$ cat src/rtl/pipe_stage_chain.sv
// Purpose : elastic chain of NUM_STAGES valid/payload registers between pipeline units.
// Latency : NUM_STAGES cycles from input transfer to out_valid on an empty, unstalled chain.
// Backpr. : valid/ready at both ends; in_stall freezes everything; optional bubble collapse.
//
// Ports:
//   Clk, Rst          clock (rising edge) and synchronous active-high reset
//   in_valid/in_data  upstream payload; in_ready says it is taken this cycle
//   out_valid/out_data/out_ready  last-stage payload and downstream acceptance
//   in_stall          global freeze from multi-cycle units
//   in_flush_mask     bit i kills the current occupant of stage i (bit 0 = youngest)
//   out_stage_valid   per-stage valid after the flush mask (hazard/forwarding taps)
//   out_stage_data    stage i payload at [i*DATA_WIDTH +: DATA_WIDTH]
//   out_occupancy     registered count of valid stages
//
// NUM_STAGES must be at least 2.

module pipe_stage_chain #(
  parameter int DATA_WIDTH      = 64,
  parameter int NUM_STAGES      = 4,
  parameter bit BUBBLE_COLLAPSE = 1'b1,
  parameter int CNT_WIDTH       = $clog2(NUM_STAGES + 1)
) (
  input  logic                             Clk,
  input  logic                             Rst,
  input  logic                             in_valid,
  input  logic [DATA_WIDTH-1:0]            in_data,
  output logic                             in_ready,
  output logic                             out_valid,
  output logic [DATA_WIDTH-1:0]            out_data,
  input  logic                             out_ready,
  input  logic                             in_stall,
  input  logic [NUM_STAGES-1:0]            in_flush_mask,
  output logic [NUM_STAGES-1:0]            out_stage_valid,
  output logic [NUM_STAGES*DATA_WIDTH-1:0] out_stage_data,
  output logic [CNT_WIDTH-1:0]             out_occupancy
);

  // Stage state. Element i of the packed data array sits at bits
  // [i*DATA_WIDTH +: DATA_WIDTH], which is exactly the tap layout.
  logic [NUM_STAGES-1:0]                 valid_q, valid_d;
  logic [NUM_STAGES-1:0][DATA_WIDTH-1:0] data_q, data_d;
  logic [CNT_WIDTH-1:0]                  occ_q, occ_d;

  // Effective valid: a flushed occupant is treated as already gone.
  logic [NUM_STAGES-1:0] ev;
  // Per-stage advance enable.
  logic [NUM_STAGES-1:0] adv;
  // Last stage can give up its slot this cycle (empty or being drained).
  logic                  drain_ok;

  // What each stage would load when advancing: stage 0 from the input
  // port, stage i from stage i-1.
  logic [NUM_STAGES-1:0]                 up_v;
  logic [NUM_STAGES-1:0][DATA_WIDTH-1:0] up_d;

  assign ev       = valid_q & ~in_flush_mask;
  assign drain_ok = ~ev[NUM_STAGES-1] | out_ready;
  assign up_v     = {ev[NUM_STAGES-2:0], in_valid};
  assign up_d     = {data_q[NUM_STAGES-2:0], in_data};

  // ---------------------------------------------------------------------
  // Advance enables
  // ---------------------------------------------------------------------
  // Collapse mode: adv[i] = ~ev[i] | adv[i+1], unrolled as a running OR
  // from the output end so that no vector bit feeds another bit of the
  // same vector (keeps the combinational graph acyclic at signal level).
  // Lockstep mode: every stage follows the last stage's drain condition,
  // so bubbles in the middle of the chain are preserved.
  always_comb begin
    logic acc;
    adv = '0;
    acc = out_ready;
    if (!in_stall) begin
      if (BUBBLE_COLLAPSE) begin
        for (int i = NUM_STAGES - 1; i >= 0; i--) begin
          acc    = acc | ~ev[i];
          adv[i] = acc;
        end
      end else begin
        adv = {NUM_STAGES{drain_ok}};
      end
    end
  end

  // ---------------------------------------------------------------------
  // Next-state
  // ---------------------------------------------------------------------
  // A stage that does not advance keeps its effective valid, so a flush
  // still removes occupants while the chain is stalled. Data registers
  // only load when a real payload arrives; an empty stage keeps stale
  // data, which is don't-care because its valid is low.
  always_comb begin
    valid_d = ev;
    data_d  = data_q;
    for (int i = 0; i < NUM_STAGES; i++) begin
      if (adv[i]) begin
        valid_d[i] = up_v[i];
        if (up_v[i]) begin
          data_d[i] = up_d[i];
        end
      end
    end
  end

  // Occupancy is the popcount of the post-edge valids, so it is exact by
  // construction and can never wrap.
  always_comb begin
    occ_d = '0;
    for (int i = 0; i < NUM_STAGES; i++) begin
      occ_d = occ_d + CNT_WIDTH'(valid_d[i]);
    end
  end

  // ---------------------------------------------------------------------
  // Registers (reset has priority over stall, flush and handshakes)
  // ---------------------------------------------------------------------
  always_ff @(posedge Clk) begin
    if (Rst) begin
      valid_q <= '0;
      data_q  <= '0;
      occ_q   <= '0;
    end else begin
      valid_q <= valid_d;
      data_q  <= data_d;
      occ_q   <= occ_d;
    end
  end

  // ---------------------------------------------------------------------
  // Outputs
  // ---------------------------------------------------------------------
  // adv is already forced low during a stall; the explicit term keeps the
  // input handshake obviously tied to the freeze.
  assign in_ready        = adv[0] & ~in_stall;
  assign out_valid       = ev[NUM_STAGES-1];
  assign out_data        = data_q[NUM_STAGES-1];
  assign out_stage_valid = ev;
  assign out_stage_data  = data_q;
  assign out_occupancy   = occ_q;

endmodule

$ cat config.mk
export PLATFORM = ihp-sg13g2
export DESIGN_NAME = pipe_stage_chain
export DESIGN_NICKNAME = d
export VERILOG_FILES = /design/src/rtl/pipe_stage_chain.sv
export SDC_FILE = /design/constraint.sdc
export NUM_CORES = 1
export LEC_CHECK = 0
export BUFFER_PORTS_ARGS = -buffer_cell sg13g2_buf_2
export CAP_MARGIN = 20
export CORE_ASPECT_RATIO = 1.4
export CORE_MARGIN = 20
export CORE_UTILIZATION = 30
export CTS_BUF_LIST = sg13g2_buf_8 sg13g2_buf_16
export CTS_CLUSTER_DIAMETER = 50
export DETAILED_ROUTE_END_ITERATION = 6
export PLACE_DENSITY = 0.59
export SLEW_MARGIN = 5
export SYNTH_ARGS = -nofsm -noshare
export SYNTH_HDL_FRONTEND = slang
export SYNTH_SLANG_ARGS = --single-unit
export TNS_END_PERCENT = 5
$ cat constraint.sdc
create_clock -name Clk -period 1.11 [get_ports Clk]
set_clock_uncertainty 0.05 [all_clocks]
set_input_delay 0.111 -clock Clk [delete_from_list [all_inputs] [get_ports Clk]]
set_output_delay 0.111 -clock Clk [all_outputs]
set_load 0.05 [all_outputs]
==> flow_metrics.tcl, run 1 <==
set metrics [dict create \
    outcome "finished, violations left" \
    violations "negative setup slack" \
    final_net_count 2164 \
    fin_tns_setup_ns -9.59 \
    layout_commonest_cell "sg13g2_nand2_1" \
    synthCells 1251 \
    post-layout-total-power_mw 24.4 \
    first_global_vias 11000 \
    synth-seq-area-share_pct 62.0 \
    finalInstanceArea_um2 32300 \
    max_h_tree_level 3 \
    floorplan.initialDensity_pct 30.6 \
    dr_wl_metal3_mm 27.7 \
    worst_setup_path_start_kind "flip-flop" \
    whs_ns 0.0519 \
    wl_metal2_mm 28.3 \
    leakage_nw 2470 \
    tritoncts_num_sinks 263 \
    critical_path_depth 9 \
    ant_nets 0 \
    num_tap_cells 0 \
    timing.final.crit_share_pct 114 \
    layout_setup_ws_ns -0.159 \
    synth_area_leaders "sg13g2_dfrbpq_1 (62%), sg13g2_nand2_1 (18%), sg13g2_a21oi_1 (11%)" \
    worstRegToRegCells 9 \
    setup_viol_count_final 218 \
    ctsLongestPathBuffers 3 \
    worst_hold_path_type "in -> reg" \
    die_area_um2 92300 \
    gp_congestion 0.584 \
    vias 10300 \
    viasPerCell 4.89 \
    critical_path_required_ns 1.21 \
    clock_tree_from_tritoncts "done" \
    cell_area_after_synthesis_um2 20800 \
    sum_of_routed_wire_length_over_all_layers_mm 56.8 \
    cts_inserted_buffers 49 \
    postSynthRegisterBits 263 \
    timing.critical_path.max_delay_family "compound AO/OA/AOI/OAI gates" \
    placeableCoreArea_um2 68000 \
    rr_endpoint "out_occupancy[1]$_SDFF_PP0_" \
    critical_path.n_buffers_inverters 3 \
    avgRoutedWirePerCell_um 26.9 \
    area_delta_synth_final_pct 55.4 \
    synthesis.yosys.warnings 1 \
    yosysTopAreaCell "sg13g2_dfrbpq_1" \
    first_pass_grt_wire_length_mm 83.0 \
    slew_viol_final 0 \
    antenna_found_initial 0 \
    cts_root_buffer "sg13g2_buf_16" \
    drt_iter0_markers 355 \
    detailroute.wirelength.metal4_um 841 \
    synth_largest_type_area_fraction_pct 62.0 \
    dp.cells 1965 \
    slew_headroom_pct 91.1 \
    regToRegStartpoint "valid_q[3]$_SDFF_PP0_" \
    num_antenna_cells 0 \
    placed_cell_area_um2 27700 \
    timing.critical_path.arrival_ns 1.37 \
    timing.critical_path.slowest_cell_delay_ns 0.18 \
    clk_latency_ns 0.27 \
    final_standard_cell_count_with_taps_included_and_fillers_excluded 2110 \
    fin_crit_period_ns 1.27 \
    critical_path_class "reg -> reg" \
    io_pins 402 \
    worstSetupStartpoint "valid_q[3]$_SDFF_PP0_" \
    remaining_drc_errors 0 \
    synthDistinctLibCells 27 \
    finalHoldViolCount 0 \
    num_rows 81 \
    maximum_achievable_frequency_mhz 788 \
    chipWidth_um 262 \
    dp_hpwl_mm 45.9 \
    place_ws_ns -0.404 \
    postSynthAreaPerCell_um2 16.6 \
    layout_common_cells "sg13g2_nand2_1 (471), sg13g2_buf_2 (431), sg13g2_dfrbpq_1 (263), sg13g2_tiehi (263), sg13g2_a21oi_1 (224)" \
    clkSlewWorstSetupHoldPaths_ns 0.02 \
    grt_max_degree 9 \
    floorplan.die.height_um 351 \
    unrepaired_setup_endpoints_after_global_routing "yes" \
    worst-slew-pin-transition_ns 0.222 \
    utilization_pct 47.5 \
    maxCapViolCount 0 \
    global_route.overflow_total 0 \
    critPathMostFrequentCell "sg13g2_buf_2" \
    timing.critical_path.fanout_max 4 \
    pins_over_their_fanout_limit 0 \
    power_density_nw_per_um2 756 \
    timing.critical_path.to "out_occupancy[1]$_SDFF_PP0_" \
    numPortBuffers 401 \
    timing.critical_path.to_type "flip-flop" \
    critical_path.slowest_cell "sg13g2_dfrbpq_1" \
    track_usage_pct 7.95 \
    first_pass_iters 5 \
    ir_worst_vdd_uv 36500 \
    reg2reg_slack_ns -0.16 \
    post_route_cells_drive_above_1_share_pct 32.7 \
    timing.critical_path.cells "nand2b_2 > buf_2 > inv_4 > nand3b_1 > buf_2 > a21o_1 > a22oi_1 > a21oi_2 > mux2_1" \
]
synthesized netlist by cell type (all sizes together):
library cell and number:
and2 1, a22oi 6, nor3 5, buf 155
a21o 2, nor2b 1, dfrbpq 263, and3 2
mux2 2, or3 1, a21oi 264, nor4 2
tiehi 1, or2 2, nand2b 6, o21ai 5
nand3 2, inv 7, nand2 516, nand3b 1
nor2 7
how the worst min path moves through the flow:
stage / slack (ns) / startpoint / depth (start not counted) / end
after floorplan: 0.17 / in_data[0] / 2 / out_stage_data[0]$_SDFFE_PP0P_
after global placement: 0.23 / in_data[34] / 3 / out_stage_data[34]$_SDFFE_PP0P_
after detailed placement: 0.23 / in_data[39] / 3 / out_stage_data[39]$_SDFFE_PP0P_
after CTS: 0.002 / Rst / 3 / out_data[33]$_SDFFE_PP0P_
after global routing: 0.01 / Rst / 3 / out_data[33]$_SDFFE_PP0P_
final: 0.05 / Rst / 3 / out_data[33]$_SDFFE_PP0P_
state kept, by name, summed over array words and instances, names as in the netlist:
name	count
valid_q	4
out_data	64
out_occupancy	3
out_stage_data	192
cell families after synthesis:
family | after synthesis | share of synthesized area [%]
and+or+nand+nor | 546 | 19.5
buffers and inverters | 162 | 6.14
muxes | 2 | 0.175
DFF | 263 | 62.0
other | 1 | 0.0349
AOI/OAI and AO/OA | 277 | 12.2
report_power, final:
group / switching (mW) / total [mW] / internal (mW)
Sequential: 0.0624 / 13.0 / 13.0
Clock: 3.19 / 10.3 / 7.06
Combinational: 0.668 / 1.14 / 0.469
Total: 3.92 / 24.4 / 20.5
metal layers:
metal	share of wire, %	GRT usage (%)
Metal2	50	18.2
Metal3	49	13.9
Metal4	1.5	0.155
Metal5	0	0
what timing repair did:
action / in CTS / in global routing
setup endpoints to repair: 261 / 261
pin swaps: 22 / 22
hold buffers: 64 / 0
hold endpoints to repair: 64 / 0
resized for setup: 80 / 74
setup buffers: 7 / 4
cell type report:
cell class	count	area [um2]
inverter	7	56.2
tie	263	1910
multi-input combinational	825	7050
sequential	263	12900
clock inverter	15	102
fill	3985	35700
clock buffer	55	2430
timing repair buffer	682	7880
worst register-to-register path: cells and delay by family, from the launching register on:
| family | cells | stage delay, ns |
|---|---|---|
| AOI/OAI and AO/OA | 3 | 0.37 |
| buffers and inverters | 3 | 0.25 |
| DFF | 1 | 0.18 |
| and+or+nand+nor | 2 | 0.16 |
| muxes | 1 | 0.14 |
Note: power is estimated with default switching activity, not from simulation.
==> run 2: changes to the inputs <==
--- a/config.mk
+++ b/config.mk
@@ -13,7 +13,7 @@
 export CTS_BUF_LIST = sg13g2_buf_8 sg13g2_buf_16
 export CTS_CLUSTER_DIAMETER = 50
 export DETAILED_ROUTE_END_ITERATION = 6
-export PLACE_DENSITY = 0.59
+export PLACE_DENSITY = 0.57
 export SLEW_MARGIN = 5
 export SYNTH_ARGS = -nofsm -noshare
 export SYNTH_HDL_FRONTEND = slang
==> constraint.sdc (replaced) <==
create_clock -name Clk -period 1.38 [get_ports Clk]
set_clock_uncertainty 0.05 [all_clocks]
set_input_delay 0.138 -clock Clk [delete_from_list [all_inputs] [get_ports Clk]]
set_output_delay 0.138 -clock Clk [all_outputs]
set_load 0.05 [all_outputs]
==> flow_metrics.tcl, run 2 (synthesized netlist as in run 1, its figures left out) <==
set metrics [dict create \
    tritoncts_num_sinks 263 \
    hold_depth 3 \
    fin_tns_setup_ns 0 \
    dp.cells 1924 \
    timing.critical_path.fanout_max 4 \
    ir_worst_vdd_uv 21900 \
    power_density_nw_per_um2 644 \
    grt_max_degree 9 \
    cts_root_buffer "sg13g2_buf_16" \
    clkSlewWorstSetupHoldPaths_ns 0.02 \
    share_clk_of_total_power_pct 42.6 \
    unrepaired_setup_endpoints_after_global_routing "yes" \
    setup_viol_count_final 0 \
    leakage_nw 2540 \
    floorplan.initialDensity_pct 30.6 \
    first_global_vias 10700 \
    timing.critical_path.to_type "flip-flop" \
    gp_congestion 0.597 \
    finalHoldViolCount 0 \
    utilization_pct 45.0 \
    cell_internal_pwr_mw 16.6 \
    maxCapViolCount 0 \
    antenna_found_initial 0 \
    worst-slew-pin-transition_ns 0.198 \
    area_delta_synth_final_pct 47.2 \
    global_route.overflow_total 0 \
    die_area_um2 92300 \
    vias 10100 \
    track_usage_pct 7.68 \
    first_pass_grt_wire_length_mm 80.5 \
    sum_of_routed_wire_length_over_all_layers_mm 55.1 \
    cts_inserted_buffers 49 \
    worst_setup_path_start_kind "flip-flop" \
    ant_nets 0 \
    post-layout-total-power_mw 19.7 \
    worstSetupStartpoint "valid_q[2]$_SDFF_PP0_" \
    layout_common_cells "sg13g2_nand2_1 (516), sg13g2_buf_2 (437), sg13g2_dfrbpq_1 (263), sg13g2_tiehi (263), sg13g2_a21oi_1 (262)" \
    floorplan.die.height_um 351 \
    final_net_count 2113 \
    ctsLongestPathBuffers 3 \
    post_route_cells_drive_above_1_share_pct 26.9 \
    maximum_achievable_frequency_mhz 775 \
    drt_iter0_markers 369 \
    regToRegStartpoint "valid_q[2]$_SDFF_PP0_" \
    remaining_drc_errors 0 \
    worstRegToRegCells 8 \
    num_tap_cells 0 \
    portion_of_total_power_attributed_to_sequential_cells_pct 53.2 \
    largest_register_ff_count 192 \
    outcome "completed" \
    numPortBuffers 401 \
    clk_latency_ns 0.27 \
    layout_commonest_cell "sg13g2_nand2_1" \
    dp_hpwl_mm 44.1 \
    avgRoutedWirePerCell_um 26.8 \
    critical_path_required_ns 1.48 \
    pins_over_their_fanout_limit 0 \
    worst_hold_path_type "in -> reg" \
    clock_tree_from_tritoncts "done" \
    slew_viol_final 0 \
    max_h_tree_level 3 \
    final_standard_cell_count_with_taps_included_and_fillers_excluded 2058 \
    first_pass_iters 4 \
    slew_headroom_pct 92.1 \
    timing.critical_path.arrival_ns 1.39 \
    chipWidth_um 262 \
    hp-start "in_valid" \
    critical_path_class "reg -> reg" \
    fin_crit_period_ns 1.29 \
    timing.final.crit_share_pct 93.5 \
    num_rows 81 \
    power.share.switching_pct 16.0 \
    placeableCoreArea_um2 68000 \
    power_frac_comb_pct 4.2 \
    viasPerCell 4.92 \
    io_pins 402 \
    num_antenna_cells 0 \
    p_switching_mw 3.14 \
]
## run 2: changes by cell type in the layout (fill, tap and decap cells not counted), sizes merged
cell / change
buf: -50
inv: -2
## run 2: worst paths after layout
check	to	slack, ns
max reg2reg	out_occupancy[1]$_SDFF_PP0_	0.09
min	valid_q[0]$_SDFF_PP0_	0.11
max	out_occupancy[1]$_SDFF_PP0_	0.09
min reg2reg	out_stage_data[158]$_SDFFE_PP0P_	0.25
## run 2: final cells by class
class                   count  area, um2
clock buffers              56       2470
clock inverters            13       98.0
fillers                  4093      37400
inverters                   7       43.5
multi-input cells         825       6630
flip-flops and latches    263      12900
tie cells                 263       1910
repair buffers            631       6570
## run 2: power groups by stage
stage | registers [mW] | logic, mW | clock network (mW)
final | 10.5 | 0.830 | 8.39
after global placement | 10.6 | 0.701 | 0
after global routing | 10.5 | 0.905 | 8.80
after CTS | 10.5 | 0.821 | 8.49
after floorplan | 10.7 | 0.263 | 0
after detailed placement | 10.6 | 0.706 | 0
## run 2: what timing repair did
item / in CTS / in global routing
hold buffers: 64 / 0
hold endpoints to repair: 64 / 0
pin swaps: 0 / 1
endpoints found under the setup margin: 1 / 36
resized for setup: 2 / 8
setup buffers: 0 / 1
## run 2: layer usage
metal / share of wire, % / vias to the layer above / track usage [%] / routed length [um]
Metal1: - / 5546 / - / -
Metal2: 49 / 4476 / 17.5 / 26800
Metal3: 51 / 98 / 13.6 / 27800
Metal4: 0.81 / 6 / 0.00470 / 448
Metal5: 0.022 / - / 0 / 12
## run 2: through the flow
step | area, um2 | worst slack, ns | hold slack, ns
final | 30600 | 0.0896 | 0.110
after global routing | 30600 | -0.0114 | 0.0776
after CTS | 30600 | 0.0213 | 0.0618
after detailed placement | 26900 | -0.0581 | 0.244
after global placement | 26900 | -0.00406 | 0.239
after floorplan | 22700 | 0.0821 | 0.194
## run 2: critical path, stage by stage (launching register included)
cell and delay, ns:
sg13g2_dfrbpq_1 0.17, sg13g2_nand2b_2 0.06, sg13g2_buf_1 0.10, sg13g2_inv_2 0.06, sg13g2_a22oi_1 0.11, sg13g2_nor4_1 0.18
sg13g2_a22oi_1 0.15, sg13g2_a21oi_2 0.12, sg13g2_mux2_1 0.17
==> run 3: changes to the inputs <==
--- a/config.mk
+++ b/config.mk
@@ -5,7 +5,7 @@
 export SDC_FILE = /design/constraint.sdc
 export NUM_CORES = 1
 export LEC_CHECK = 0
-export BUFFER_PORTS_ARGS = -buffer_cell sg13g2_buf_2
+export BUFFER_PORTS_ARGS = -buffer_cell sg13g2_buf_4
 export CAP_MARGIN = 20
 export CORE_ASPECT_RATIO = 1.4
 export CORE_MARGIN = 20
==> constraint.sdc (replaced) <==
create_clock -name Clk -period 1.4 [get_ports Clk]
set_clock_uncertainty 0.05 [all_clocks]
set_input_delay 0.14 -clock Clk [delete_from_list [all_inputs] [get_ports Clk]]
set_output_delay 0.14 -clock Clk [all_outputs]
set_load 0.05 [all_outputs]
==> flow_metrics.tcl, run 3 (synthesized netlist as in run 1, its figures left out) <==
set metrics [dict create \
    outcome "completed" \
    cts_root_buffer "sg13g2_buf_16" \
    first_global_vias 11000 \
    share_clk_of_total_power_pct 45.7 \
    slew_headroom_pct 90.7 \
    ctsLongestPathBuffers 3 \
    timing.final.crit_share_pct 93.5 \
    power_frac_comb_pct 4.3 \
    sum_of_routed_wire_length_over_all_layers_mm 55.9 \
    first_pass_grt_wire_length_mm 83.2 \
    timing.critical_path.slowest_cell_delay_ns 0.21 \
    timing.critical_path.max_delay_family "simple AND/OR/NAND/NOR gates" \
    layout_commonest_cell "sg13g2_nand2_1" \
    timing.critical_path.to_type "primary output" \
    layout_common_cells "sg13g2_nand2_1 (516), sg13g2_buf_4 (408), sg13g2_dfrbpq_1 (263), sg13g2_tiehi (263), sg13g2_a21oi_1 (261)" \
    cts_inserted_buffers 50 \
    viasPerCell 4.94 \
    tritoncts_num_sinks 263 \
    unrepaired_setup_endpoints_after_global_routing "yes" \
    power.share.switching_pct 15.8 \
    dr_wl_metal3_mm 28.1 \
    first_pass_iters 7 \
    critical_path_required_ns 1.21 \
    track_usage_pct 7.89 \
    slew_viol_final 0 \
    drt_iter0_markers 331 \
    post_route_cells_drive_above_1_share_pct 27.0 \
    floorplan.die.height_um 351 \
    worst_setup_path_start_kind "flip-flop" \
    leakage_nw 2470 \
    dp_hpwl_mm 45.4 \
    vias 10200 \
    num_rows 81 \
    fin_crit_period_ns 1.31 \
    maxCapViolCount 0 \
    global_route.overflow_total 0 \
    numPortBuffers 401 \
    p_switching_mw 3.26 \
    critical_path_class "reg -> out" \
    chipWidth_um 262 \
    num_antenna_cells 0 \
    worst_hold_path_type "in -> reg" \
    final_net_count 2110 \
    finalHoldViolCount 0 \
    seqCellArea_um2 12900 \
    power_density_nw_per_um2 625 \
    utilization_pct 48.6 \
    num_tap_cells 0 \
    portion_of_total_power_attributed_to_sequential_cells_pct 50.1 \
    remaining_drc_errors 0 \
    clk_latency_ns 0.28 \
    whs_ns 0.130 \
    floorplan.initialDensity_pct 30.6 \
    clock_tree_from_tritoncts "done" \
    timing.critical_path.arrival_ns 1.12 \
    maximum_achievable_frequency_mhz 764 \
    largest_register_ff_count 192 \
    max_h_tree_level 3 \
    multi_input_comb_area_um2 6650 \
    ir_worst_vdd_uv 43000 \
    worst-slew-pin-transition_ns 0.234 \
    top_layer "Metal4" \
    critical_path.n_buffers_inverters 2 \
    ant_nets 0 \
    grt_max_degree 9 \
    wl_metal2_mm 27.3 \
    pins_over_their_fanout_limit 0 \
    detailroute.wirelength.metal4_um 492 \
    critical_path.slowest_cell "sg13g2_nor4_2" \
    cell_internal_pwr_mw 17.4 \
    fillerInstances 3881 \
    timing.critical_path.fanout_max 6 \
    antenna_found_initial 0 \
    gp_congestion 0.601 \
    reg2reg_slack_ns 0.09 \
    setup_viol_count_final 0 \
    timing.critical_path.cells "nand2b_2 > nor4_2 > buf_2 > a21oi_2 > buf_8" \
    avgRoutedWirePerCell_um 27.1 \
    io_pins 402 \
    die_area_um2 92300 \
    area_delta_synth_final_pct 59.1 \
    clkSlewWorstSetupHoldPaths_ns 0.02 \
    placeableCoreArea_um2 68000 \
]
-- run 3: power groups by stage --
stage	clock network [mW]	registers (mW)	logic [mW]
finish	9.44	10.3	0.882
global route	9.85	10.4	0.959
CTS	9.54	10.3	0.878
detailed placement	0	10.4	0.758
global placement	0	10.4	0.752
floorplan	0	10.5	0.259
-- run 3: layout make-up --
type | count | share of cell area (%)
clock inverters | 11 | 0.230
clock buffers | 66 | 8.85
flip-flops and latches | 263 | 39.0
multi-input cells | 825 | 20.1
inverters | 7 | 0.126
repair buffers | 627 | 26.0
tie cells | 263 | 5.77
-- run 3: per-layer routing --
layer	vias up	GRT usage, %
Metal5	-	0
Metal4	0	0.136
Metal3	72	13.8
Metal2	4575	18.0
Metal1	5543	-
-- run 3: path summary, 6_finish.rpt --
check	startpoint	endpoint	depth (start not counted)
max	valid_q[1]$_SDFF_PP0_	in_ready	5
min	in_valid	valid_q[0]$_SDFF_PP0_	3
max reg2reg	valid_q[1]$_SDFF_PP0_	out_stage_data[119]$_SDFFE_PP0P_	9
min reg2reg	out_stage_data[42]$_SDFFE_PP0P_	out_stage_data[106]$_SDFFE_PP0P_	2
-- run 3: stage by stage --
stage / instance area (um2) / std cells / worst slack [ns] / TNS, ns / power (mW)
5_1_grt: 33100 / 2062 / -0.0312 / -0.0753 / 21.2
3_3_place_gp: 28900 / 1917 / -0.0501 / -1.21 / 11.2
2_1_floorplan: 22700 / 1513 / 0.0102 / 0 / 10.8
4_1_cts: 33000 / 2059 / 0.00782 / 0 / 20.8
3_5_place_dp: 28900 / 1917 / -0.0786 / -1.61 / 11.2
6_report: 33100 / 2062 / 0.0908 / 0 / 20.7
-- run 3: tightest hold or removal path, cell delays in order --
cell and delay (ns):
sg13g2_buf_4 0.06, sg13g2_nand2b_1 0.11, sg13g2_a21oi_1 0.10
-- run 3: repair_timing --
action | 4_1_cts | 5_1_grt
cloned | 0 | 0
pin swaps | 0 | 2
resized for setup | 2 | 10
setup endpoints to repair | 1 | 99
endpoints found under the hold margin | 66 | 0
setup buffers | 0 | 3
hold buffers | 65 | 0
